===== config.mk =====
export PLATFORM = asap7
export DESIGN_NAME = conv_feeder
export DESIGN_NICKNAME = d
export VERILOG_FILES = /design/src/rtl/conv_feeder_pkg.sv /design/src/rtl/conv_feeder_burst.sv /design/src/rtl/conv_feeder.sv
export SDC_FILE = /design/constraint.sdc
export NUM_CORES = 1
export LEC_CHECK = 0
export BUFFER_PORTS_ARGS = -buffer_cell BUFx2_ASAP7_75t_R
export CORE_MARGIN = 2
export CORE_UTILIZATION = 48
export CORNER = TC
export CTS_BUF_LIST = BUFx8_ASAP7_75t_R
export DETAILED_ROUTE_END_ITERATION = 16
export HOLD_SLACK_MARGIN = 6.0
export PLACE_DENSITY = 0.86
export SKIP_LAST_GASP = 1
export SLEW_MARGIN = 20
export SYNTH_ARGS = -nofsm -noshare
export SYNTH_HDL_FRONTEND = slang
export SYNTH_SLANG_ARGS = --single-unit

===== constraint.sdc =====
# times in ps, capacitances in fF
create_clock -name clk -period 640 [get_ports clk]
set_clock_uncertainty 20 [all_clocks]
set_input_delay 0 -clock clk [delete_from_list [all_inputs] [get_ports clk]]
set_output_delay 0 -clock clk [all_outputs]
set_load 2 [all_outputs]

===== src/rtl/conv_feeder_pkg.sv =====
// conv_feeder shared definitions: state encoding,
// cfg word field offsets and default data width.
package conv_feeder_pkg;

    localparam int DATA_WIDTH_DEF = 64;
    localparam int CFG_W          = 64;

    localparam int WCFG_LSB = 0;
    localparam int WCFG_MSB = 31;
    localparam int FCFG_LSB = 32;
    localparam int FCFG_MSB = 63;

    typedef logic [2:0] state_t;

    localparam state_t ST_IDLE = 3'd0;
    localparam state_t ST_CFG  = 3'd1;
    localparam state_t ST_ARB  = 3'd2;
    localparam state_t ST_WEI  = 3'd3;
    localparam state_t ST_FTM  = 3'd4;
    localparam state_t ST_DONE = 3'd5;

endpackage


===== src/rtl/conv_feeder_burst.sv =====
// One stream's unit word counter plus the
// source-to-di/we register stage (latency 1).
module conv_feeder_burst
    import conv_feeder_pkg::*;
#(
    parameter int DW   = DATA_WIDTH_DEF,
    parameter int UNIT = 32,
    parameter int CW   = 10
) (
    input  logic          clk,
    input  logic          rst,
    input  logic          en,
    input  logic [DW-1:0] src_data,
    input  logic          src_valid,
    output logic          src_ready,
    output logic          last,
    output logic          we,
    output logic [DW-1:0] di
);

    logic [CW-1:0] cnt_q, cnt_d;
    logic          we_q, we_d;
    logic [DW-1:0] di_q, di_d;
    logic          acc;

    assign src_ready = en;
    assign acc       = en & src_valid;
    assign last      = acc && (cnt_q == CW'(UNIT - 1));
    assign we        = we_q;
    assign di        = di_q;

    // Capture accepted words; counter wraps at the unit end.
    always_comb begin
        cnt_d = cnt_q;
        di_d  = di_q;
        we_d  = acc;
        if (acc) begin
            di_d  = src_data;
            cnt_d = last ? '0 : cnt_q + CW'(1);
        end
    end

    // Counter and output stage registers.
    always_ff @(posedge clk or posedge rst) begin
        if (rst) begin
            cnt_q <= '0;
            we_q  <= 1'b0;
            di_q  <= '0;
        end else begin
            cnt_q <= cnt_d;
            we_q  <= we_d;
            di_q  <= di_d;
        end
    end

endmodule


===== src/rtl/conv_feeder.sv =====
// Conv-unit load transmitter: cfg handshake, then
// unit bursts of weight / feature data onto di.
module conv_feeder
    import conv_feeder_pkg::*;
#(
    parameter int DATA_WIDTH      = DATA_WIDTH_DEF,
    parameter int UNIT_BURSTS_WEI = 32,
    parameter int UNIT_BURSTS_FTM = 1024,
    parameter int B_UNITS         = 16
) (
    input  logic                  clk,
    input  logic                  rst,
    input  logic [CFG_W-1:0]      cmd_cfg,
    input  logic [B_UNITS-1:0]    cmd_n_wei,
    input  logic [B_UNITS-1:0]    cmd_n_ftm,
    input  logic                  cmd_clr,
    input  logic                  cmd_valid,
    output logic                  cmd_ready,
    input  logic [DATA_WIDTH-1:0] wei_data,
    input  logic                  wei_valid,
    output logic                  wei_ready,
    input  logic [DATA_WIDTH-1:0] ftm_data,
    input  logic                  ftm_valid,
    output logic                  ftm_ready,
    output logic [CFG_W-1:0]      cfg_o_data,
    output logic [1:0]            cfg_o_valid,
    input  logic [1:0]            cfg_o_ready,
    output logic                  wb_we,
    output logic                  fb_we,
    output logic                  wb_clr,
    output logic                  fb_clr,
    output logic [DATA_WIDTH-1:0] di,
    input  logic                  wb_full,
    input  logic                  fb_full,
    output logic                  done
);

    localparam int CNT_W = $clog2(UNIT_BURSTS_FTM);

    state_t               state_q, state_d;
    logic [CFG_W-1:0]     cfg_q, cfg_d;
    logic [B_UNITS-1:0]   wrem_q, wrem_d;
    logic [B_UNITS-1:0]   frem_q, frem_d;
    logic [1:0]           sent_q, sent_d;
    logic                 clr_q, clr_d;
    logic                 sel_q, sel_d;

    logic                  wei_en, ftm_en;
    logic                  wei_last, ftm_last;
    logic [DATA_WIDTH-1:0] wei_di, ftm_di;
    logic [1:0]            cfg_hs;
    logic                  accept;

    assign accept = (state_q == ST_IDLE) & cmd_valid;
    assign cfg_hs = cfg_o_valid & cfg_o_ready;

    conv_feeder_burst #(
        .DW   (DATA_WIDTH),
        .UNIT (UNIT_BURSTS_WEI),
        .CW   (CNT_W)
    ) u_wei (
        .clk       (clk),
        .rst       (rst),
        .en        (wei_en),
        .src_data  (wei_data),
        .src_valid (wei_valid),
        .src_ready (wei_ready),
        .last      (wei_last),
        .we        (wb_we),
        .di        (wei_di)
    );

    conv_feeder_burst #(
        .DW   (DATA_WIDTH),
        .UNIT (UNIT_BURSTS_FTM),
        .CW   (CNT_W)
    ) u_ftm (
        .clk       (clk),
        .rst       (rst),
        .en        (ftm_en),
        .src_data  (ftm_data),
        .src_valid (ftm_valid),
        .src_ready (ftm_ready),
        .last      (ftm_last),
        .we        (fb_we),
        .di        (ftm_di)
    );

    // State and command context registers.
    always_ff @(posedge clk or posedge rst) begin
        if (rst) begin
            state_q <= ST_IDLE;
            cfg_q   <= '0;
            wrem_q  <= '0;
            frem_q  <= '0;
            sent_q  <= '0;
            clr_q   <= 1'b0;
            sel_q   <= 1'b0;
        end else begin
            state_q <= state_d;
            cfg_q   <= cfg_d;
            wrem_q  <= wrem_d;
            frem_q  <= frem_d;
            sent_q  <= sent_d;
            clr_q   <= clr_d;
            sel_q   <= sel_d;
        end
    end

    // Next state: weight units win arbitration at each boundary.
    always_comb begin
        state_d = state_q;
        unique case (state_q)
            ST_IDLE: if (cmd_valid) state_d = ST_CFG;
            ST_CFG:  if (&(sent_q | cfg_hs)) state_d = ST_ARB;
            ST_ARB: begin
                if (wrem_q != '0 && !wb_full)      state_d = ST_WEI;
                else if (frem_q != '0 && !fb_full) state_d = ST_FTM;
                else if (wrem_q == '0 && frem_q == '0)
                    state_d = ST_DONE;
            end
            ST_WEI:  if (wei_last) state_d = ST_ARB;
            ST_FTM:  if (ftm_last) state_d = ST_ARB;
            ST_DONE: state_d = ST_IDLE;
            default: state_d = ST_IDLE;
        endcase
    end

    // Command latch, cfg progress, unit remainders, di source.
    always_comb begin
        cfg_d  = cfg_q;
        wrem_d = wrem_q;
        frem_d = frem_q;
        sent_d = sent_q;
        clr_d  = accept & cmd_clr;
        sel_d  = wb_we ? 1'b0 : (fb_we ? 1'b1 : sel_q);
        if (accept) begin
            cfg_d  = {cmd_cfg[FCFG_MSB:FCFG_LSB],
                      cmd_cfg[WCFG_MSB:WCFG_LSB]};
            wrem_d = cmd_n_wei;
            frem_d = cmd_n_ftm;
            sent_d = '0;
        end
        if (state_q == ST_CFG) sent_d = sent_q | cfg_hs;
        if (wei_last && wrem_q != '0) wrem_d = wrem_q - 1'b1;
        if (ftm_last && frem_q != '0) frem_d = frem_q - 1'b1;
    end

    // Outputs decoded from state; di follows the last stream written.
    always_comb begin
        cmd_ready   = (state_q == ST_IDLE);
        cfg_o_valid = (state_q == ST_CFG) ? ~sent_q : 2'b00;
        done        = (state_q == ST_DONE);
        wei_en      = (state_q == ST_WEI);
        ftm_en      = (state_q == ST_FTM);
        cfg_o_data  = cfg_q;
        wb_clr      = clr_q;
        fb_clr      = clr_q;
        di          = (fb_we | (~wb_we & sel_q)) ? ftm_di : wei_di;
    end

endmodule


==> results by group, run 1 <==
STA
  • FMAX: 2.02 GHz
  • Max-slew violations: 0
  • # setup viols final: 0
  • Hold_ws: -30.6 ps
  • Measured slew at the worst slew-check pin: 264 ps
  • Slew Limit Headroom: 17.6%
  • Fin crit share: 77.3%
  • RSZ-0062 raised after global routing: no
  • Tmin final: 495 ps
  • Hold Fails Final Rpt: 128
  • Final WS setup: 145 ps
  • TNS Setup: 0 ps

Floorplanning
  • Die Wd: 23.4 um
  • Starting Density: 48.8%
  • Total core area: 370 um2
  • Floorplan row count: 71
  • # IOs: 372
  • Die Y-Extent: 23.4 um
  • Die area: 546 um2

Critical path
  • Critical Path RT: 689 ps
  • Setup Crit Path Kind: flop to flop
  • Critical Path End Type: flop
  • Worst r2r path cells: 8
  • Reg2reg start: state_q[2]
  • Worst Path Buf+Inv: 4
  • Kind of cell adding the most delay to the critical path: buffers and inverters
  • RR Endpoint: u_ftm.di[34]
  • Worst setup SP type: flop
  • Crit Path Max Fanout: 80
  • CP max stage delay: 89 ps
  • Worst-path cell chain: INVx1, AND3x1, NAND2x1, BUFx10, BUFx24, NAND2x1, OA21x2, BUFx2
  • Arr. time, crit path: 543 ps
  • Slowest cell on crit path: DFFASRHQNx1
  • Reg2Reg Setup Slack: 145 ps
  • CP most frequent cell: NAND2x1

GRT
  • Maximum number of pins on one net before global-route repair: 130
  • Global-route usage over all layers: 11.5%
  • GR Overflow Total: 0
  • First-pass GRT wire length: 8270 um
  • Vias in the first global route: 14,853

Place
  • DP Worst Slack: 212 ps
  • GPL Wtd Cong: 0.585
  • DP HPWL: 3460 um
  • I/O Buffers: 371

Route
  • Wire per inst: 2.53 um
  • M4 wire length: 999 um
  • DRT Pass-1 Iters: 4
  • DRC: 0
  • Routed Antenna Nets: 0
  • 1st-iter DRT viols: 498
  • Routed vias/inst: 6.85
  • Vias: 19,145
  • M2 Routed Length: 1760 um
  • Routed wl M3: 3730 um
  • Routed WL: 7070 um

Layout
  • Commonest non-fill, non-tap cell in the layout: BUFx2
  • Antenna diode count: 0
  • Area Growth Syn to Fin: 61.4%
  • Commonest cells after routing, fill and taps aside: BUFx2, DFFASRHQNx1, TIEHIx1, OA21x2, NAND2x1
  • Ratio of cells with drive above 1 in the final layout: 63.3%
  • Nets: 2,862

Hold path
  • Min-Delay Path Class: primary input to flop
  • Hold Path Origin: wei_data[59]
  • Worst hold stages: 5
  • Hold endpoint: u_wei.di[59]

Power
  • Internal power: 0.00179 W
  • Leakage power: 234 nW
  • Worst vdd ir: 3.30 mV
  • Logic pwr share: 50.4%
  • Switching share of power: 34.9%
  • Seq pwr share: 34.6%
  • Sw power: 0.000960 W
  • Power per Cell Area: 9450 mW/mm2
  • Clock power share: 15.0%

Synthesis
  • Top_reg_cell synth: DFFASRHQNx1
  • Top cell type by total area after synthesis: DFFASRHQNx1
  • Synth area leaders: DFFASRHQNx1, OA21x2, NAND2x1, AOI21x1, AND2x2
  • Post-Syn Area: 180 um2
  • Avg Cell Area, Syn: 0.154 um2
  • Synth async-reset ratio: 100%
  • Synth warn: 1
  • Share of the yosys chip area belonging to registers: 53.2%
  • Top-area cell type share of the netlist area: 53.2%
  • #FFs+latches synth: 253
  • Yosys cell types: 37
  • Cell count after synthesis: 1,171

Job
  • Maxcap violations: 0

CTS
  • # clock sinks: 253
  • Root buffer cell: BUFx8
  • CTS buffer count: 30
  • H-tree Lvls: 1
  • Worst-Skew Late Latency: 86 ps
  • CTS tree: done
  • Clock Path Buffers: 3
  • Worst-path clk slew: 18 ps

Status
  • Run status: finished, violations left
  • Failing checks: negative hold slack
## Yosys cell counts, drive strengths merged (2+ instances only)
library cell    n
AO22            2
AND5            4
AND2           89
OA211           3
AO32           12
OR3            15
NOR2            8
OR4             4
AO222           5
OAI21          11
BUF            73
AO221           5
NAND2         146
AOI22           4
DFFASRHQN     253
AOI21          71
INV           103
OR2            69
AND3           28
XOR2           14
XNOR2           2
OA21          196
NAND3           4
AO21           35
AND4            5
AOI211          6
## how the worst max path moves through the flow
stage,endpoint,slack (ps),depth (start not counted),startpoint
6_report,u_ftm.di[34],145,8,state_q[2]
5_1_grt,frem_q[1],149,7,state_q[2]
4_1_cts,frem_q[0],191,7,state_q[2]
3_5_place_dp,frem_q[1],212,5,state_q[2]
3_3_place_gp,frem_q[1],218,5,state_q[2]
2_1_floorplan,cfg_o_data[0],279,1,rst
## registers in the layout, summed over array words and instances, names as in the netlist
| name | flops |
|---|---|
| u_ftm.cnt_q | 10 |
| fb_clr | 1 |
| u_ftm.we | 1 |
| u_ftm.di | 64 |
| u_wei.we | 1 |
| u_wei.di | 64 |
| state_q | 3 |
| cfg_o_data | 64 |
| wrem_q | 16 |
| sent_q | 2 |
| frem_q | 16 |
| u_wei.cnt_q | 10 |
| sel_q | 1 |
## power groups by stage
stage | Sequential (W) | Combinational, W | Clock (W)
after floorplan | 0.000924 | 0.000770 | 0
after global placement | 0.000936 | 0.000982 | 0
after detailed placement | 0.000942 | 0.00100 | 0
after CTS | 0.000932 | 0.00115 | 0.000403
after global routing | 0.000960 | 0.00143 | 0.000424
final | 0.000952 | 0.00139 | 0.000412
## worst min-delay path: cells and delay by family
kind                   cells  cell delay, ps
AO/OA/AOI/OAI              1              22
buffers and inverters      4              67
## per-stage QoR
step	instance area (um2)	hold slack, ps	cells	total power, W	util, %
2_1_floorplan	191	-17.7	1423	0.00169	-
3_3_place_gp	218	0.220	1874	0.00192	59.0
3_5_place_dp	219	0.188	1878	0.00194	59.2
4_1_cts	256	-82.0	2322	0.00248	69.1
5_1_grt	291	-35.9	2793	0.00281	78.7
6_report	291	-30.6	2793	0.00275	78.7
## logic make-up (layout without fill, tap and decap cells)
logic type / count (synthesis) / in the layout / synth area share (%)
AND/OR/NAND/NOR: 374 / 374 / 18.6
AO/OA/AOI/OAI: 351 / 351 / 21.1
other: 1 / 253 / 0.0243
XOR/XNOR: 16 / 16 / 1.42
buffers and inverters: 176 / 1404 / 5.65
flip-flops: 253 / 253 / 53.2
## cell type report
type / instances / area, um2
tie cells: 253 / 11.1
clock inverters: 11 / 0.554
repair buffers: 1246 / 92.9
well taps: 142 / 4.14
fillers: 1122 / 78.6
multi-input cells: 741 / 74.1
clock buffers: 44 / 7.70
inverters: 103 / 4.61
flip-flops and latches: 253 / 95.9
## routing by layer
metal	GRT usage, %	share of wire, %	up-vias
M3	24.2	53	2241
M2	22.4	25	9922
M5	5.62	8.1	6
M1	-	-	6515
M7	0	0	-
M6	0	0.028	0
M4	4.37	14	461
## what timing repair did
action	CTS	global route
setup buffers	0	0
hold endpoints to repair	334	251
hold buffers	389	468
Power figures use the tool's default switching activity.
==> run 2: changes to the inputs <==
ABC_AREA = 1   (was default)
clock period = 400 ps   (was 640 ps; I/O delays follow)
==> run 2 against run 1 <==
Against the previous run: the flow still finishes with violations (negative hold slack); global-route usage grew 0.27 points; clock power grew 67%; sequential power grew 53%; largest cell class is now non-clock buffers; clock-buffer cell count grew 3; highest routed layer is now M7; register-to-register slack lost 140 ps; power grew 69%; area after synthesis grew 3.9%; synthesized cell count grew 14%; first-iteration DRC count grew 19%; critical path depth grew 2.
==> results by group, run 2 <==
Synthesis
  • Avg Cell Area, Syn: 0.140 um2 (-8.8%)
  • Post-synth top cells: AO21x1, DFFASRHQNx1, INVx1, NOR2x1, AND3x1
  • Top_reg_cell synth: DFFASRHQNx1
  • #FFs+latches synth: 253 (unchanged)
  • Share of the yosys chip area belonging to registers: 51.2% (-2.0 points)
  • Synth async-reset ratio: 100% (unchanged)
  • Yosys cell types: 30 (-19%)
  • Post-Syn Area: 187 um2 (+3.9%)
  • Cell count after synthesis: 1,335 (+14%)
  • Synth area leaders: DFFASRHQNx1, AO21x1, NOR2x1, AND3x1, INVx1
  • Top-area cell type share of the netlist area: 51.2% (-2.0 points)
  • Most common cell in the synthesized netlist: AO21x1
  • Top cell type by total area after synthesis: DFFASRHQNx1
  • Synth warn: 1 (unchanged)

Critical path
  • CP most frequent cell: NAND2x2
  • CP max stage delay: 76 ps (-13 ps)
  • Setup Crit Path Kind: flop to flop
  • Critical Path RT: 448 ps (-241 ps)
  • Worst-path cell chain: NAND2x2, NOR2x2, NAND2x1, NOR2x1, INVx1, NAND2x2, BUFx3, AO21x1, NAND3x1, BUFx2
  • Worst setup SP type: flop
  • Critical Path End Type: flop
  • Slowest cell on crit path: DFFASRHQNx1
  • Arr. time, crit path: 445 ps (-98 ps)
  • Crit Path Max Fanout: 9 (-89%)

CTS
  • CTS buffer count: 31 (+3.3%)
  • Root buffer cell: BUFx8
  • # clock sinks: 253 (unchanged)
  • Worst-Skew Late Latency: 86 ps (about the same)
  • Worst-path clk slew: 18 ps (about the same)
  • H-tree Lvls: 1 (unchanged)
  • Clock Path Buffers: 3 (unchanged)
  • CTS tree: done

Layout
  • Area Growth Syn to Fin: 62.5%
  • Commonest non-fill, non-tap cell in the layout: BUFx2
  • Post-route insts no fill: 3,033 (+8.6%)
  • Antenna diode count: 0 (unchanged)
  • Ratio of cells with drive above 1 in the final layout: 50.4% (-13 points)
  • Nets: 3,100 (+8.3%)
  • Commonest cells after routing, fill and taps aside: BUFx2, AO21x1, DFFASRHQNx1, TIEHIx1, INVx1

Route
  • Routed WL: 7680 um (+8.6%)
  • Routed Antenna Nets: 0 (unchanged)
  • Vias: 20,862 (+9.0%)
  • 1st-iter DRT viols: 593 (+19%)
  • DRC: 0 (unchanged)
  • Wire per inst: 2.53 um (about the same)
  • Routed vias/inst: 6.88 (+0.35%)
  • DRT Pass-1 Iters: 4 (unchanged)

Status
  • Failing checks: negative hold slack
  • Run status: finished, violations left

Floorplanning
  • Die Wd: 23.8 um (+1.6%)
  • # IOs: 372 (unchanged)
  • Total core area: 382 um2 (+3.4%)
  • Starting Density: 49.0% (+0.26 points)
  • Die Y-Extent: 23.8 um (+1.6%)
  • Die area: 564 um2 (+3.3%)
  • Floorplan row count: 72 (+1.4%)

STA
  • # setup viols final: 0 (unchanged)
  • Hold_ws: -47.6 ps (-17.0 ps)
  • Final WS setup: 3.04 ps (-142 ps)
  • Measured slew at the worst slew-check pin: 236 ps (-27.7 ps)
  • Slew Limit Headroom: 26.3% (+8.7 points)
  • Max-slew violations: 0 (unchanged)
  • FMAX: 2.52 GHz (+25%)
  • Tmin final: 397 ps (-97.7 ps)
  • Hold Fails Final Rpt: 142 (+11%)
  • Fin crit share: 99.2% (+22 points)

Power
  • Leakage power: 234 nW (about the same)
  • Worst vdd ir: 5.70 mV (+73%)
  • Overall power: 0.00465 W (+69%)
  • Power per Cell Area: 15,300 mW/mm2 (+62%)

Job
  • Maxcap violations: 0 (unchanged)

Place
  • GPL Wtd Cong: 0.591 (+1.1%)
  • DP HPWL: 3560 um (+2.8%)
  • I/O Buffers: 371 (unchanged)
  • DP Worst Slack: 33.6 ps (-179 ps)
  • # placed instances: 2,041 (+8.7%)

GRT
  • Grt peak-use layer: M2
  • M4 Resource Use GR: 5.16% (+0.79 points)
  • Maximum number of pins on one net before global-route repair: 135 (+3.8%)
  • GR Layer Usage M2: 25.4% (+3.0 points)
  • Vias in the first global route: 15,849 (+6.7%)
  • M3 usage in global routing: 24.2% (+0.074 points)
  • First-pass GRT wire length: 8740 um (+5.7%)
  • Global-route usage over all layers: 11.8% (+0.27 points)
  • GR Overflow Total: 0 (unchanged)

Hold path
  • Min-Delay Path Class: primary input to flop
-- run 2: cell types whose count changed after synthesis, moves of 72 or more --
cell	before	now
AND3x1	28	148
NAND2x1	145	66
OA21x2	196	6
AND2x2	89	17
AO21x1	35	283
NOR2x1	7	167
INVx1	101	183
-- run 2: report_power, final --
part / internal (W) / switching [W]
sequential: 0.00121 / 0.000253
combinational: 0.00125 / 0.00125
clock: 0.000399 / 0.000290
-- run 2: timing repair --
| action | 4_1_cts | 5_1_grt |
|---|---|---|
| hold endpoints to repair | 423 | 388 |
| hold buffers | 422 | 507 |
| gates resized for setup | 0 | 0 |
| setup buffers | 0 | 2 |
| setup endpoints to repair | 0 | 3 |
-- run 2: worst paths after layout --
| kind | startpoint | end | slack (ps) | cells past startpoint |
|---|---|---|---|---|
| max reg2reg | wrem_q[1] | wrem_q[7] | 3 | 10 |
| max | wrem_q[1] | wrem_q[7] | 3 | 10 |
| min reg2reg | wrem_q[5] | wrem_q[5] | 47 | 1 |
| min | cmd_n_wei[2] | wrem_q[2] | -48 | 5 |
| max in group asynchronous | rst | u_wei.di[53] | 106 | 12 |
| min in group asynchronous | rst | u_wei.di[15] | 25 | 9 |
-- run 2: cell families (layout without fill, tap and decap cells) --
group	Yosys count	in the layout	synth area share [%]
AND/OR/NAND/NOR	434	434	21.1
flip-flops	253	253	51.2
AO/OA/AOI/OAI	351	352	17.8
buffers and inverters	271	1572	7.82
other	1	253	0.0234
XOR/XNOR	25	25	2.14
-- run 2: area by class of cell --
cell class	count	area, um2
timing repair buffer	1329	99.2
sequential	253	95.9
fill	1093	77.8
multi-input combinational	811	76.8
tie	253	11.1
inverter	187	8.34
clock buffer	47	8.22
tap	144	4.20
clock inverter	9	0.496
-- run 2: worst max-delay path, delay by kind of cell, from the launching register on --
kind,cells,cell delay (ps)
flip-flops,1,76
AND/OR/NAND/NOR,6,156
buffers and inverters,3,93
AO/OA/AOI/OAI,1,29
-- run 2: metrics by stage --
stage	instance area (um2)	hold WS, ps	setup TNS [ps]	util [%]
after floorplan	198	-17.0	0	-
after global routing	304	-53.1	-1.19	79.6
after CTS	265	-75.6	0	69.5
after detailed placement	226	0.792	0	59.1
final	304	-47.6	0	79.6
after global placement	226	0.293	0	59.1
-- run 2: metal layers --
layer	wire length, um	up-vias
M1	-	7111
M2	1990	10597
M3	3790	2810
M4	1530	324
M5	353	13
M6	7	7
M7	8	-
==> run 3: changes to the inputs <==
ABC_AREA = default   (was 1)
==> run 3 against run 2 <==
Against the previous run: the flow finishes with violations (negative hold slack, negative setup slack); final cell count is 7.8% lower; worst hold slack worse by 0.46 ps; combinational power is 12% lower; register-to-register slack worse by 8 ps; design area is 4.8% lower; utilization is 1.3 points lower; maximum frequency is 2.0% lower; clock power is 16% lower; routed wire length is 8.4% lower; critical path depth is 2 lower; sequential share of layout area is 1.6 points higher; non-clock buffer count is 73 lower; critical path type unchanged; critical endpoint is now frem_q[3].
==> results by group, run 3 (synthesis results as in run 1) <==
Status
  • Run status: finished, violations left
  • Failing checks: negative hold slack, negative setup slack

Power
  • Leakage power: 232 nW (-1.1%)
  • Power per Cell Area: 14,800 mW/mm2 (-3.1%)
  • Worst vdd ir: 5.63 mV (-1.2%)

STA
  • Measured slew at the worst slew-check pin: 163 ps (-72.9 ps)
  • # setup viols final: 3 (+3)
  • Final WS setup: -5.07 ps (-8.11 ps)
  • TNS Setup: -10.6 ps (-10.6 ps)
  • Tmin final: 405 ps (+8.11 ps)
  • FMAX: 2.47 GHz (-2.0%)
  • Slew Limit Headroom: 49.1% (+23 points)
  • Max-slew violations: 0 (unchanged)
  • Hold Fails Final Rpt: 133 (-6.3%)
  • Fin crit share: 101% (+2.0 points)
  • Hold_ws: -48.0 ps (-0.461 ps)

Floorplanning
  • Floorplan row count: 71 (-1.4%)
  • Starting Density: 48.8% (-0.26 points)
  • Die Wd: 23.4 um (-1.6%)
  • # IOs: 372 (unchanged)
  • Total core area: 370 um2 (-3.3%)
  • Die Y-Extent: 23.4 um (-1.6%)
  • Die area: 546 um2 (-3.2%)

Layout
  • Post-route insts no fill: 2,796 (-7.8%)
  • Antenna diode count: 0 (unchanged)
  • Nets: 2,872 (-7.4%)
  • Fillers: 1,175 (+7.5%)
  • Commonest non-fill, non-tap cell in the layout: BUFx2
  • Area Growth Syn to Fin: 60.7%
  • Multi-input combinational cell area: 74.1 um2 (-3.6%)
  • Post-route cell area: 290 um2 (-4.8%)
  • Sequential standard cell area: 95.9 um2 (unchanged)
  • Ratio of cells with drive above 1 in the final layout: 63.3% (+13 points)
  • Fin util: 78.4% (-1.3 points)
  • Commonest cells after routing, fill and taps aside: BUFx2, DFFASRHQNx1, TIEHIx1, OA21x2, NAND2x1

Critical path
  • Crit. Startpoint: state_q[1]
  • Worst r2r path cells: 8 (-2)
  • Worst setup SP type: flop
  • Reg2reg start: state_q[1]
  • Worst setup endpoint: frem_q[3]
  • RR Endpoint: frem_q[3]
  • Critical Path End Type: flop
  • Crit Path Max Fanout: 13 (+4)
  • Arr. time, crit path: 454 ps (+9 ps)
  • Worst-path cell chain: INVx2, OR5x1, OR3x1, NOR2x2, AOI22x1, BUFx2, OAI21x1, BUFx2
  • CP max stage delay: 81 ps (+5 ps)
  • Slowest cell on crit path: DFFASRHQNx1
  • Reg2Reg Setup Slack: -5 ps (-8 ps)
  • Setup Crit Path Kind: flop to flop
  • CP most frequent cell: BUFx2
  • Critical Path RT: 449 ps (about the same)

Hold path
  • Min-Delay Path Class: primary input to flop
  • Hold Path Origin: cmd_n_wei[15]

GRT
  • Global-route usage over all layers: 11.4% (-0.45 points)
  • GR Overflow Total: 0 (unchanged)
  • Maximum number of pins on one net before global-route repair: 86 (-36%)
  • First-pass GRT wire length: 8180 um (-6.3%)
  • Vias in the first global route: 14,934 (-5.8%)

Route
  • Wire per inst: 2.51 um (-0.63%)
  • M2 Routed Length: 1750 um (-12%)
  • M4 wire length: 1000 um (-34%)
  • Routed WL: 7030 um (-8.4%)
  • Routed Antenna Nets: 0 (unchanged)
  • Vias: 18,907 (-9.4%)
  • DRC: 0 (unchanged)
  • Routed wl M3: 3770 um (-0.40%)
  • Routed vias/inst: 6.76 (-1.7%)
  • DRT Pass-1 Iters: 4 (unchanged)
  • DR top layer: M7
  • 1st-iter DRT viols: 574 (-3.2%)

CTS
  • Worst-Skew Late Latency: 87 ps (about the same)
  • # clock sinks: 253 (unchanged)
  • Clock Path Buffers: 3 (unchanged)
  • H-tree Lvls: 1 (unchanged)
  • Root buffer cell: BUFx8
  • CTS buffer count: 30 (-3.2%)
  • Worst-path clk slew: 17 ps (about the same)
  • CTS tree: done

Place
  • DP HPWL: 3480 um (-2.3%)
  • # placed instances: 1,889 (-7.4%)
  • GPL Wtd Cong: 0.601 (+1.6%)
  • I/O Buffers: 371 (unchanged)
  • Placed cell areas: 220 um2 (-2.7%)

Job
  • Maxcap violations: 0 (unchanged)
run 3: changes by cell type in the layout (fill, tap and decap cells not counted), sizes merged, moves of 54 or more:
cell	before	now
AOI21	17	71
AND2	18	89
INV	196	115
OA21	6	196
BUF	1376	1292
AND3	148	28
OR2	8	69
NOR2	169	8
NAND2	71	146
AO21	284	35
run 3: per-stage QoR:
step,worst slack [ps],power [W],hold WS [ps]
global route,-8.03,0.00439,-49.2
detailed placement,36.5,0.00311,0.488
CTS,18.6,0.00390,-82.0
global placement,42.6,0.00309,-0.211
floorplan,39.2,0.00271,-17.7
finish,-5.07,0.00429,-48.0
run 3: critical path: cells and delay by family, from the launching register on:
family / cells / cell delay (ps)
AO/OA/AOI/OAI: 2 / 30
buffers and inverters: 3 / 73
AND/OR/NAND/NOR: 3 / 176
flip-flops: 1 / 81
run 3: routing by layer:
layer / vias up / track usage [%]
M7: - / 0.102
M6: 4 / 0
M5: 8 / 5.53
M4: 426 / 4.16
M3: 2191 / 23.6
M2: 9750 / 22.4
M1: 6528 / -
run 3: worst min path at each step:
stage	endpoint	slack [ps]	cells past startpoint
4_1_cts	u_ftm.di[23]	-82	2
2_1_floorplan	fb_clr	-18	1
5_1_grt	wrem_q[15]	-49	4
3_3_place_gp	fb_clr	-0.2	2
3_5_place_dp	fb_clr	0.5	2
6_report	wrem_q[15]	-48	4
run 3: timing repair:
item	in CTS	in global routing
setup buffers	0	2
resized for setup	0	0
endpoints found under the hold margin	497	338
hold buffers	389	468
setup endpoints to repair	0	2
run 3: final cells by class:
| class | instances | area share (%) |
|---|---|---|
| flip-flops and latches | 253 | 33.1 |
| repair buffers | 1256 | 32.1 |
| multi-input cells | 741 | 25.6 |
| tie cells | 253 | 3.82 |
| clock buffers | 36 | 2.18 |
| inverters | 103 | 1.59 |
| well taps | 142 | 1.43 |
| clock inverters | 12 | 0.206 |
run 3: power breakdown:
group | internal, W | switching, W
combinational | 0.00121 | 0.000977
clock | 0.000309 | 0.000272
sequential | 0.00125 | 0.000264
total | 0.00277 | 0.00151
